File: config.mk
export PLATFORM = ihp-sg13g2
export DESIGN_NAME = mem_access
export DESIGN_NICKNAME = d
export VERILOG_FILES = /design/src/rtl/mem_access.sv
export SDC_FILE = /design/constraint.sdc
export NUM_CORES = 1
export LEC_CHECK = 0
export ABC_AREA = 1
export BUFFER_PORTS_ARGS = -buffer_cell sg13g2_buf_4
export CORE_MARGIN = 25
export CORE_UTILIZATION = 30
export DETAILED_ROUTE_END_ITERATION = 12
export GPL_ROUTABILITY_DRIVEN = 0
export REMOVE_ABC_BUFFERS = 1
export SETUP_SLACK_MARGIN = 0.02
export SYNTH_ARGS = -nofsm -noshare
export SYNTH_HDL_FRONTEND = slang
export SYNTH_SLANG_ARGS = --single-unit
File: constraint.sdc
create_clock -name clk -period 3.6 [get_ports clk]
set_clock_uncertainty 0.15 [all_clocks]
set_input_delay 0.18 -clock clk [delete_from_list [all_inputs] [get_ports clk]]
set_output_delay 0.18 -clock clk [all_outputs]
set_load 0.02 [all_outputs]
File: src/rtl/mem_access.sv
// mem_access: Y86 memory stage; runs data-memory req/ack transactions for EX/MEM and drives MEM/WB.
// Ports:
//   clk, rst (async, active-low)
//   mem_valid, mem_icode, mem_rA, mem_rB, mem_valA, mem_valP, mem_valE : EX/MEM fields
//   stall_req                                  : combinational hold for EX/MEM and upstream
//   dmem_req, dmem_we, dmem_addr, dmem_wdata   : registered data-memory request
//   dmem_ack, dmem_err, dmem_rdata             : data-memory completion
//   wb_valid, wb_icode, wb_rA, wb_rB, wb_valE, wb_valM, wb_stat : registered MEM/WB result
//   halted                                     : sticky after any non-AOK status
module mem_access #(
   parameter int TIMEOUT = 16,
   parameter int CNT_W   = 5
) (
   input  logic        clk,
   input  logic        rst,
   input  logic        mem_valid,
   input  logic [7:0]  mem_icode,
   input  logic [7:0]  mem_rA,
   input  logic [7:0]  mem_rB,
   input  logic [31:0] mem_valA,
   input  logic [31:0] mem_valP,
   input  logic [31:0] mem_valE,
   output logic        stall_req,
   output logic        dmem_req,
   output logic        dmem_we,
   output logic [31:0] dmem_addr,
   output logic [31:0] dmem_wdata,
   input  logic        dmem_ack,
   input  logic        dmem_err,
   input  logic [31:0] dmem_rdata,
   output logic        wb_valid,
   output logic [7:0]  wb_icode,
   output logic [7:0]  wb_rA,
   output logic [7:0]  wb_rB,
   output logic [31:0] wb_valE,
   output logic [31:0] wb_valM,
   output logic [2:0]  wb_stat,
   output logic        halted
);
   localparam logic [2:0] ST_AOK = 3'd1;
   localparam logic [2:0] ST_HLT = 3'd2;
   localparam logic [2:0] ST_ADR = 3'd3;
   localparam logic [2:0] ST_INS = 3'd4;
   typedef enum logic [1:0] {IDLE, BUSY, HALTED} state_t;
   state_t state, state_nxt;
   logic [CNT_W-1:0] cnt;
   logic [3:0] op;
   logic is_inv, is_wr, is_rd, tmo;
   logic [31:0] req_addr, req_wdata;
   logic [2:0] idle_stat;
   // fields of the in-flight memory instruction, retired on ack/timeout
   logic [7:0] l_icode, l_rA, l_rB;
   logic [31:0] l_valE;
   logic l_rd;
   assign halted = (state == HALTED);
   always_comb begin
      op = mem_icode[3:0];
      is_inv = (mem_icode[7:4] != 4'h0) || (op > 4'hB);
      is_wr = !is_inv && (op == 4'h4 || op == 4'h8 || op == 4'hA);
      is_rd = !is_inv && (op == 4'h5 || op == 4'h9 || op == 4'hB);
      req_addr = (op == 4'h9 || op == 4'hB) ? mem_valA : mem_valE;
      req_wdata = (op == 4'h8) ? mem_valP : mem_valA;
      idle_stat = is_inv ? ST_INS : (op == 4'h0) ? ST_HLT : ST_AOK;
      // last allowed BUSY cycle without ack; stall is released here so upstream is not frozen
      tmo = (state == BUSY) && !dmem_ack && (cnt == CNT_W'(TIMEOUT - 1));
      stall_req = 1'b0;
      state_nxt = state;
      case (state)
         IDLE: begin
            stall_req = mem_valid && (is_wr || is_rd);
            if (mem_valid)
               state_nxt = (is_wr || is_rd) ? BUSY : (idle_stat != ST_AOK) ? HALTED : IDLE;
         end
         BUSY: begin
            stall_req = !dmem_ack && !tmo;
            state_nxt = dmem_ack ? (dmem_err ? HALTED : IDLE) : tmo ? HALTED : BUSY;
         end
         default: ;
      endcase
   end
   always_ff @(posedge clk or negedge rst)
      if (!rst) state <= IDLE;
      else state <= state_nxt;
   always_ff @(posedge clk or negedge rst) begin
      if (!rst) begin
         cnt <= '0;
         dmem_req <= 1'b0;
         dmem_we <= 1'b0;
         dmem_addr <= '0;
         dmem_wdata <= '0;
         wb_valid <= 1'b0;
         wb_icode <= '0;
         wb_rA <= '0;
         wb_rB <= '0;
         wb_valE <= '0;
         wb_valM <= '0;
         wb_stat <= ST_AOK;
         l_icode <= '0;
         l_rA <= '0;
         l_rB <= '0;
         l_valE <= '0;
         l_rd <= 1'b0;
      end else begin
         wb_valid <= 1'b0;
         case (state)
            IDLE: if (mem_valid) begin
               if (is_wr || is_rd) begin
                  dmem_req <= 1'b1;
                  dmem_we <= is_wr;
                  dmem_addr <= req_addr;
                  dmem_wdata <= req_wdata;
                  cnt <= '0;
                  l_icode <= mem_icode;
                  l_rA <= mem_rA;
                  l_rB <= mem_rB;
                  l_valE <= mem_valE;
                  l_rd <= is_rd;
               end else begin
                  wb_valid <= 1'b1;
                  wb_icode <= mem_icode;
                  wb_rA <= mem_rA;
                  wb_rB <= mem_rB;
                  wb_valE <= mem_valE;
                  wb_valM <= '0;
                  wb_stat <= idle_stat;
               end
            end
            BUSY: if (dmem_ack || tmo) begin
               dmem_req <= 1'b0;
               wb_valid <= 1'b1;
               wb_icode <= l_icode;
               wb_rA <= l_rA;
               wb_rB <= l_rB;
               wb_valE <= l_valE;
               wb_valM <= (dmem_ack && l_rd) ? dmem_rdata : '0;
               wb_stat <= (tmo || dmem_err) ? ST_ADR : ST_AOK;
            end else begin
               cnt <= cnt + 1'b1;
            end
            default: ;
         endcase
      end
   end
endmodule

Word level (Yosys, flattened, before mapping). Index checks and enable logic that the tools add are counted.

Register bits: 222. Output and inout bits: 160. Logic and storage cells: 113.

$lt $le $gt $ge: 1. Eq/ne operators: 15. Muxes and demuxes: 50. Reduce and logical (&&, ||, !) cells: 28. Add/subtract/negate cells: 1.

Operators by type and width (count): 2-to-1 mux 32 bit (9); one-hot mux 32 bit (2 select lines) (2); 2-to-1 mux 8 bit (9); one-hot mux 8 bit (2 select lines) (3); == test 4 bit (second input constant) (4); 2-to-1 mux 2 bit (8); 2-to-1 mux 5 bit (3); 2-to-1 mux 3 bit (4); AND reduction 4 bit (3); one-hot mux 5 bit (2 select lines) (1); logical OR 1 bit (9); == test 4 x 3 -> 1 bit (second input constant) (2); != test 2 bit (second input constant) (4); logical AND 1 bit (7); 2-to-1 mux 1 bit (6); one-hot mux 1 bit (2 select lines) (3); one-hot mux 3 bit (2 select lines) (1); adder 5 x 1 -> 5 bit (second input constant) (1); == test 5 x 4 -> 1 bit (second input constant) (1); > comparator 4 bit (second input constant) (1); zero test 4 bit (1); one-hot mux 2 bit (2 select lines) (1); nonzero test 4 bit (1); zero test 1 bit (3); 8 further kinds (8).

Logic depth before layout (Yosys ltp). Gate-level depths: netlist (run 1).

Word-level depth: 8. Mapped depth: 11.

Worst setup path after synthesis (run 1). No wires, ideal clock.

Path kind: register -> register. Start: reg cnt[0]. End: reg wb_valE[10]. Required time: 3323 ps. Cell stages (with the launch flop): 11. Setup time: 127 ps. Arrival time: 1049 ps. Path buffers: 4. Path slack: 2274 ps. Path through: dfrbpq_1 -> nand2_2 -> nor3_2 -> nand2_2 -> nand3_1 -> buf_8 -> nand3_1 -> buf_8 -> buf_16 -> buf_16 -> o21ai_1.

Word-level cells in the longest chain between the ends: 5.

RTL lines: start: declaration (RTL line 46) `logic [CNT_W-1:0] cnt;`; start signal: assignment (RTL line 138) `cnt <= cnt + 1'b1;`; == test 5 x 4 -> 1 bit (RTL line 65) `tmo = (state == BUSY) && !dmem_ack && (cnt == CNT_W'(TIMEOUT - 1));`; logical AND 1 bit (RTL line 65); logical OR 1 bit (RTL line 128) `BUSY: if (dmem_ack || tmo) begin`; != test 2 x 1 -> 1 bit (no source line); AND reduction 4 bit (no source line); end signal: assignment (RTL line 123) `wb_valE <= mem_valE;`; end signal: assignment (RTL line 134) `wb_valE <= l_valE;`; end: declaration (RTL line 35) `output logic [31:0] wb_valE,`.

Every way passes these cells. A chain may end at the register's enable or synchronous reset.

Worst setup path after layout (run 1).
Start: in mem_icode[3]. End: reg dmem_wdata[25].

Word-level cells in the longest chain between the ends: 6. Elaborated cells on any way between the ends: 18. Those cells by class: 1 x order compare; 6 x eq/ne; 1 x mux; 10 x reduce/logical.

RTL lines: start: declaration (RTL line 17) `input logic [7:0] mem_icode,`; > comparator 4 bit (tied with other cells) (RTL line 58) `is_inv = (mem_icode[7:4] != 4'h0) || (op > 4'hB);`; logical OR 1 bit, on equally long branches (RTL line 58, 59, 60); zero test 1 bit (tied with other cells) (RTL line 59, 60); logical AND 1 bit, on equally long branches (RTL line 59, 60); logical OR 1 bit (RTL line 107) `if (is_wr || is_rd) begin`; AND reduction 3 bit (no source line); end signal: assignment (RTL line 111) `dmem_wdata <= req_wdata;`; end: declaration (RTL line 27) `output logic [31:0] dmem_wdata,`.

Several ways; a longest one is shown, not always the timed one.

==> metrics.cfg, run 1 <==
[power]
power_frac_comb = 0.069
ir_worst_vdd_mv = 5.44
p_clk_frac = 0.341
power.net_switching_uw = 855
power.leakage_uw = 2.35
swShare = 0.152
total_power_uw = 5630
seqPwrFrac = 0.590
power.density_nw_per_um2 = 207
internal_power_uw = 4770

[sta]
holdWs_ns = 0.0267
fin_tns_setup_ns = 0
drv_slew = 0
worstMarginPinSlew_ns = 0.415
layout_worst_path_cycle_share = 0.627
finalSetupViolCount = 0
fanout_violations = 0
rsz0062_at_grt = false
relSlewSlack = 0.834
hold_viol = 0
fmax_ghz = 0.443
layout_min_cycle_time_ns = 2.26

[clocking]
cts_made_buffers = 33
clk_latency_ns = 0.30
clk_path_buf_depth = 3
cts_tree = done
cts-root-buf = buf_8
clkSinkCount = 222
cts_max_level = 2
post_cts_resized = 0
cts.clk_slew.worst_paths_ns = 0.03

[synth]
yosysTopAreaCell = dfrbpq_1
seq_area_frac_synth = 0.589
ys_ff_latch = 222
synth-warning-count = 1
synth_cell_types = 20
synth.top_cell.area_share = 0.589
synthesis.instances = 1128
syn_avg_cell_area_um2 = 16.4
synth_ff_type = dfrbpq_1
yosys-top-cells-area = dfrbpq_1 (59%), o21ai_1 (14%), nand2_1 (10%)
syn-cell-area_um2 = 18500

[grt]
grt_max_degree = 9
antenna_found_initial = 0
grt.total_usage = 0.0721
grt_pass1_vias = 9822
grt_overflow = 0
grt_pass1_wl_um = 73700

[critical_path]
critPathArrivalTime_ns = 2.28
endpoint_kind = register
worst_ep_required_time_ns = 3.62
crit_type = in2reg
r2r_start = state[1]$_DFFE_PN0P_
worstSetupStartpoint = mem_icode[3]
cp-start-kind = input port
crit_fanout = 8

[floorplanning]
die-width_um = 298
core_area_um2 = 60700
tap-cell-count = 0
die_area_um2 = 88800
initial_core_util = 0.304
fp.dieH_um = 298
rows = 65
ios = 317

[min_path]
holdCritPathClass = in2reg
holdCritStartpoint = mem_valA[26]

[job]
max_cap_violations = 0

[detailed_routing]
ant_nets = 0
drt-metal2-wl_um = 25400
routed-wl-metal3_um = 23900
routed_wl_um = 50100
via_per_inst = 5.49
wl_metal4_um = 759
firstDrtPassIters = 4
wl_per_cell_um = 29.2
num_vias = 9408
dr.first_iter.drc_count = 509
drcViolationCount = 0

[place]
hpwl_um = 38800
post_dp_cell_area_um2 = 23100
port_buffers = 316

[outcome]
status = complete, no violations

[layout]
area_growth_pct = 47.2
layout-drive-gt1-share = 0.212
fillerInstances = 3477
fin_util = 0.447
diodes = 0
stdcell_area_um2 = 27200
final_nets = 1872

cell usage in the layout (no fill, tap or decap), types with 4 or more instances in the layout:
cell type / instances
nand2_2: 4
buf_16: 28
buf_8: 5
nor3_1: 5
inv_2: 5
nand2_1: 264
inv_1: 104
nand2b_1: 27
dlygate4sd3_1: 162
nand3_1: 7
a21oi_1: 60
buf_4: 316
dfrbpq_1: 222
nor2_1: 72
buf_1: 147
o21ai_1: 278
layer usage:
metal	track usage	vias up	share of wire
Metal1	-	4990	-
Metal5	0	-	0
Metal4	0.000963	0	0.015
Metal2	0.168	4301	0.51
Metal3	0.123	117	0.48
power by group through the flow:
stage	Sequential (uW)	Clock, uW	Combinational [uW]
floorplan	3360	0	67.2
global placement	3350	0	269
detailed placement	3350	0	270
CTS	3320	1950	387
global route	3320	2030	420
finish	3320	1920	391
registers in the layout (all words and copies together) (netlist names):
name,flops
l_icode,8
l_valE,32
dmem_we,1
dmem_wdata,32
wb_valE,32
cnt,5
wb_valM,32
wb_rB,8
wb_stat,3
l_rA,8
wb_rA,8
state,2
dmem_req,1
l_rB,8
dmem_addr,32
wb_valid,1
l_rd,1
wb_icode,8
path summary, 6_finish.rpt:
| check | to | slack (ns) | cells after the start |
|---|---|---|---|
| worst max-delay path | dmem_wdata[25]$_DFFE_PN0P_ | 1.34 | 12 |
| worst min-delay path | dmem_addr[26]$_DFFE_PN0P_ | 0.03 | 5 |
| worst max register to register | wb_rB[7]$_DFFE_PN0P_ | 1.65 | 10 |
| worst min register to register | cnt[4]$_DFFE_PN0P_ | 0.12 | 2 |
| max in group asynchronous | dmem_wdata[22]$_DFFE_PN0P_ | 1.96 | 6 |
| min in group asynchronous | wb_valM[18]$_DFFE_PN0P_ | 0.32 | 2 |
cell families (layout without fill, tap and decap cells):
family | Yosys count | count (layout) | share of synthesized area
AND/OR/NAND/NOR | 384 | 384 | 0.157
AO/OA/AOI/OAI | 340 | 340 | 0.168
flip-flops | 222 | 222 | 0.589
buffers and inverters | 182 | 768 | 0.0859
timing repair:
action,in CTS,in global routing
endpoints found under the hold margin,179,0
setup buffers,0,0
hold buffers,162,0
critical path, stage by stage:
cell and delay, ns:
dlygate4sd3_1 0.38, buf_4 0.11, inv_2 0.03, nor2_1 0.10, nand2_1 0.37, buf_1 0.23
buf_1 0.15, buf_1 0.15, nand2b_1 0.07, o21ai_1 0.05, dlygate4sd3_1 0.38, o21ai_1 0.08
per-stage QoR:
step | setup slack [ns] | cells
after global placement | 1.61 | 1518
after detailed placement | 1.54 | 1518
after floorplan | -0.799 | 1054
after CTS | 1.32 | 1714
after global routing | 1.13 | 1714
final | 1.34 | 1714
final cells by class:
class                           instances  area [um^2]  share of cell area
Multi-Input combinational cell        724         5990               0.221
Clock inverter                          1         7.26            0.000267
Inverter                              108          595              0.0219
Sequential cell                       222        10900               0.400
Timing Repair Buffer                  626         8310               0.306
Clock buffer                           33         1390              0.0511
synthesized netlist by cell type (4+ instances only):
| library cell | instances |
|---|---|
| dfrbpq_1 | 222 |
| nor3_1 | 5 |
| nand3_1 | 7 |
| buf_1 | 33 |
| o21ai_1 | 278 |
| nand2b_1 | 27 |
| a21oi_1 | 60 |
| nand2_2 | 4 |
| inv_1 | 104 |
| buf_2 | 10 |
| inv_2 | 4 |
| nand2_1 | 264 |
| buf_8 | 13 |
| nor2_1 | 72 |
| buf_4 | 15 |
(Power assumes the default switching activity.)
==> run 2, diff against run 1 <==
Settings changed: ABC_AREA 1 to 0.
Clock period 3.6 ns to 2.3 ns, I/O delays scaled along.
==> metrics.cfg, run 2 <==
[floorplanning]
die_area_um2 = 88000
rows = 64
die-width_um = 297
core_area_um2 = 59500
ios = 317
tap-cell-count = 0
initial_core_util = 0.307
fp.dieH_um = 297

[detailed_routing]
wl_per_cell_um = 36.3
ant_nets = 0
routed_wl_um = 48000
drcViolationCount = 0
dr.first_iter.drc_count = 298
firstDrtPassIters = 4
num_vias = 7515
via_per_inst = 5.68

[critical_path]
cp-start-kind = input port
endpoint_kind = register
worst_ep_required_time_ns = 2.33
critPathArrivalTime_ns = 2.10
crit_type = in2reg
crit_fanout = 8

[sta]
fanout_violations = 0
hold_viol = 0
finalSetupViolCount = 0
drv_slew = 0
layout_min_cycle_time_ns = 2.07
holdWs_ns = 0.0268
rsz0062_at_grt = false
relSlewSlack = 0.811
final.setup.worst_slack_ns = 0.232
fmax_ghz = 0.484
worstMarginPinSlew_ns = 0.473
layout_worst_path_cycle_share = 0.899

[synth]
synth.top_cell.area_share = 0.596
syn-cell-area_um2 = 18200
synth_comb_area_leader = multiplexers
synth_cell_types = 26
syn_avg_cell_area_um2 = 24.8
synth_xor_area_frac = 0
synthesis.instances = 735
seq_area_frac_synth = 0.596
ys_ff_latch = 222
yosys-top-cells-area = dfrbpq_1 (60%), mux2_1 (29%), o21ai_1 (2.2%)
yosysTopAreaCell = dfrbpq_1
synth_ff_type = dfrbpq_1
synth.most_common_cell = mux2_1
synthSimpleGateAreaFrac = 0.0353
synth_common_cells = mux2_1 (295), dfrbpq_1 (222), o21ai_1 (44)
synth-warning-count = 1
muxShareOfSynthArea = 0.293
synth-compound-area-share = 0.0281

[layout]
area_growth_pct = 49.8
final_nets = 1480
diodes = 0
layout_common_cells = buf_4 (319), mux2_1 (295), dfrbpq_1 (222), dlygate4sd3_1 (177), buf_1 (93)
layout-drive-gt1-share = 0.278
layout_commonest_cell = buf_4

[grt]
grt_pass1_vias = 8615
grt.total_usage = 0.0693
grt_pass1_wl_um = 69400
grt_max_degree = 9
antenna_found_initial = 0
grt_overflow = 0

[power]
power.density_nw_per_um2 = 365
power.leakage_uw = 2.30
ir_worst_vdd_mv = 5.44

[clocking]
cts_made_buffers = 33
clkSinkCount = 222
cts_max_level = 2
cts-root-buf = buf_8
cts.clk_slew.worst_paths_ns = 0.03
cts_tree = done
clk_latency_ns = 0.30
cts_setup_buffers = 0
clk_path_buf_depth = 3
post_cts_resized = 0

[min_path]
holdCritPathClass = in2reg

[place]
place_ws_ns = 0.481
hpwl_um = 36000
port_buffers = 316

[job]
max_cap_violations = 0

[outcome]
status = complete, no violations

==> run 2: where the power goes <==
group	total (uW)	internal, uW	switching, uW
Combinational	1270	743	523
Clock	3020	1920	1100
Sequential	5690	5570	113
==> run 2: cells by family after synthesis <==
group                  Yosys count
muxes                          295
AOI/OAI and AO/OA               54
buffers and inverters           88
DFF                            222
and+or+nand+nor                 76
==> run 2: cell type report <==
type	instances	area, um^2
sequential	222	10900
timing repair buffer	600	8320
inverter	41	223
clock buffer	33	1390
multi-input combinational	425	6510
clock inverter	1	7.26
fill	3176	32100
==> run 2: worst max-delay path: stages <==
cell           delay (ns)
dlygate4sd3_1        0.36
buf_4                0.12
nor2b_2              0.13
nand2_1              0.35
buf_8                0.20
buf_2                0.15
mux2_1               0.15
dlygate4sd3_1        0.39
mux2_1               0.12
==> run 2: repair_timing <==
item / 4_1_cts / 5_1_grt
hold endpoints to repair: 213 / 0
hold buffers: 177 / 0
endpoints found under the setup margin: 0 / 0
==> run 2: metrics by stage <==
step,std cells,instance area (um^2),TNS (ns),util,total power (uW)
2_1_floorplan,688,17600,-654.80,-,6100
3_3_place_gp,1111,23000,0,0.388,6790
3_5_place_dp,1111,23000,0,0.388,6800
4_1_cts,1322,27300,0,0.460,10000
5_1_grt,1322,27300,0,0.460,10300
6_report,1322,27300,0,0.460,9970
==> run 2: routing by layer <==
layer	vias up	track usage	routed length [um]
Metal1	3918	-	-
Metal2	3538	0.162	24900
Metal3	59	0.118	22400
Metal4	0	0.000771	672
Metal5	-	0	0
==> run 2: worst paths after layout <==
path | to | depth (start not counted) | slack (ns) | start
max in group asynchronous | wb_stat[2]$_DFFE_PN0P_ | 5 | 1.03 | rst
worst max register to register | wb_valE[7]$_DFFE_PN0P_ | 7 | 0.51 | state[0]$_DFFE_PN0P_
worst max-delay path | dmem_wdata[11]$_DFFE_PN0P_ | 9 | 0.23 | mem_icode[3]
worst min-delay path | dmem_addr[28]$_DFFE_PN0P_ | 3 | 0.03 | mem_valA[28]
min in group asynchronous | l_valE[10]$_DFFE_PN0P_ | 3 | 0.38 | rst
worst min register to register | l_icode[7]$_DFFE_PN0P_ | 1 | 0.13 | l_icode[7]$_DFFE_PN0P_
==> run 3, diff against run 2 <==
Settings changed: RECOVER_POWER set to 25.
==> metrics.cfg, run 3 (synthesized netlist as in run 2, its figures left out) <==
[sta]
holdWs_ns = 0.0198
drv_slew = 0
rsz0062_at_grt = false
layout_worst_path_cycle_share = 0.903
hold_viol = 0
fmax_ghz = 0.481
relSlewSlack = 0.817
worstMarginPinSlew_ns = 0.459
finalSetupViolCount = 0
final.setup.worst_slack_ns = 0.223
layout_min_cycle_time_ns = 2.08
fanout_violations = 0

[floorplanning]
die_area_um2 = 88000
ios = 317
die-width_um = 297
tap-cell-count = 0
rows = 64
core_area_um2 = 59500
initial_core_util = 0.307
fp.dieH_um = 297

[critical_path]
endpoint_kind = register
crit_fanout = 8
worst_ep_required_time_ns = 2.33
cp-start-kind = input port
critPathArrivalTime_ns = 2.11
crit_type = in2reg

[detailed_routing]
wl_metal4_um = 619
dr.first_iter.drc_count = 364
drt-metal2-wl_um = 24900
wl_per_cell_um = 36.3
drcViolationCount = 0
ant_nets = 0
routed_wl_um = 48000
routed-wl-metal3_um = 22500
via_per_inst = 5.74
firstDrtPassIters = 4
num_vias = 7592

[layout]
area_growth_pct = 44.8
layout_commonest_cell = mux2_1
final_nets = 1480
layout_common_cells = mux2_1 (295), dfrbpq_1 (222), buf_1 (216), buf_4 (197), dlygate4sd3_1 (177)
layout-drive-gt1-share = 0.185
diodes = 0
fin_cells = 1322
multiInputGateArea_um2 = 6510
stdcell_area_um2 = 26400
fillerInstances = 3268
seq_area_um2 = 10900

[grt]
grt.total_usage = 0.0693
grt_pass1_vias = 8615
antenna_found_initial = 0
grt_pass1_wl_um = 69400
grt_max_degree = 9
grt_overflow = 0

[power]
ir_worst_vdd_mv = 5.35
power.density_nw_per_um2 = 372
power.leakage_uw = 2.33
total_power_uw = 9830

[place]
placed_cells = 1111
port_buffers = 316
place_ws_ns = 0.481
post_dp_cell_area_um2 = 23000
hpwl_um = 36000

[clocking]
post_cts_resized = 0
cts_made_buffers = 33
cts_max_level = 2
cts_tree = done
cts-root-buf = buf_8
clk_latency_ns = 0.30
clkSinkCount = 222
clk_path_buf_depth = 3
cts.clk_slew.worst_paths_ns = 0.03

[job]
max_cap_violations = 0

[outcome]
status = complete, no violations

[min_path]
holdCritPathClass = in2reg

-- run 3: per-layer routing --
layer   GRT usage  share of wire
Metal2      0.162           0.52
Metal3      0.118           0.47
Metal4   0.000771          0.013
Metal5          0              0
-- run 3: path summary, 6_finish.rpt --
kind	from	endpoint	slack, ns	cells after the start
worst max-delay path	mem_icode[3]	dmem_wdata[1]$_DFFE_PN0P_	0.22	9
worst min-delay path	mem_valA[28]	dmem_addr[28]$_DFFE_PN0P_	0.02	3
max in group asynchronous	rst	wb_stat[2]$_DFFE_PN0P_	0.74	5
worst min register to register	l_icode[7]$_DFFE_PN0P_	l_icode[7]$_DFFE_PN0P_	0.13	1
worst max register to register	state[0]$_DFFE_PN0P_	wb_valE[7]$_DFFE_PN0P_	0.51	7
min in group asynchronous	rst	l_valE[10]$_DFFE_PN0P_	0.51	3
-- run 3: repair_timing --
action,in CTS,in global routing
hold endpoints to repair,213,0
hold buffers,177,0
setup buffers,0,0
-- run 3: stage by stage --
stage          TNS, ns  utilization
5_1_grt              0        0.444
3_3_place_gp         0        0.388
4_1_cts              0        0.460
6_report             0        0.444
2_1_floorplan  -654.80            -
3_5_place_dp         0        0.388
-- run 3: final cells by class --
type                            count  area share
Clock buffer                       33      0.0525
Clock inverter                      1    0.000275
Inverter                           41     0.00844
Multi-Input combinational cell    425       0.246
Sequential cell                   222       0.412
Timing Repair Buffer              600       0.281
-- run 3: power breakdown --
part,internal [uW],switching [uW]
registers,5570,103
logic,619,520
clock network,1920,1090
total,8110,1720
-- run 3: worst max-delay path, cell delays in order --
cell and delay, ns:
dlygate4sd3_1 0.36, buf_4 0.12, nor2b_2 0.13, nand2_1 0.35, buf_8 0.20, buf_1 0.16, mux2_1 0.15, dlygate4sd3_1 0.39
mux2_1 0.13
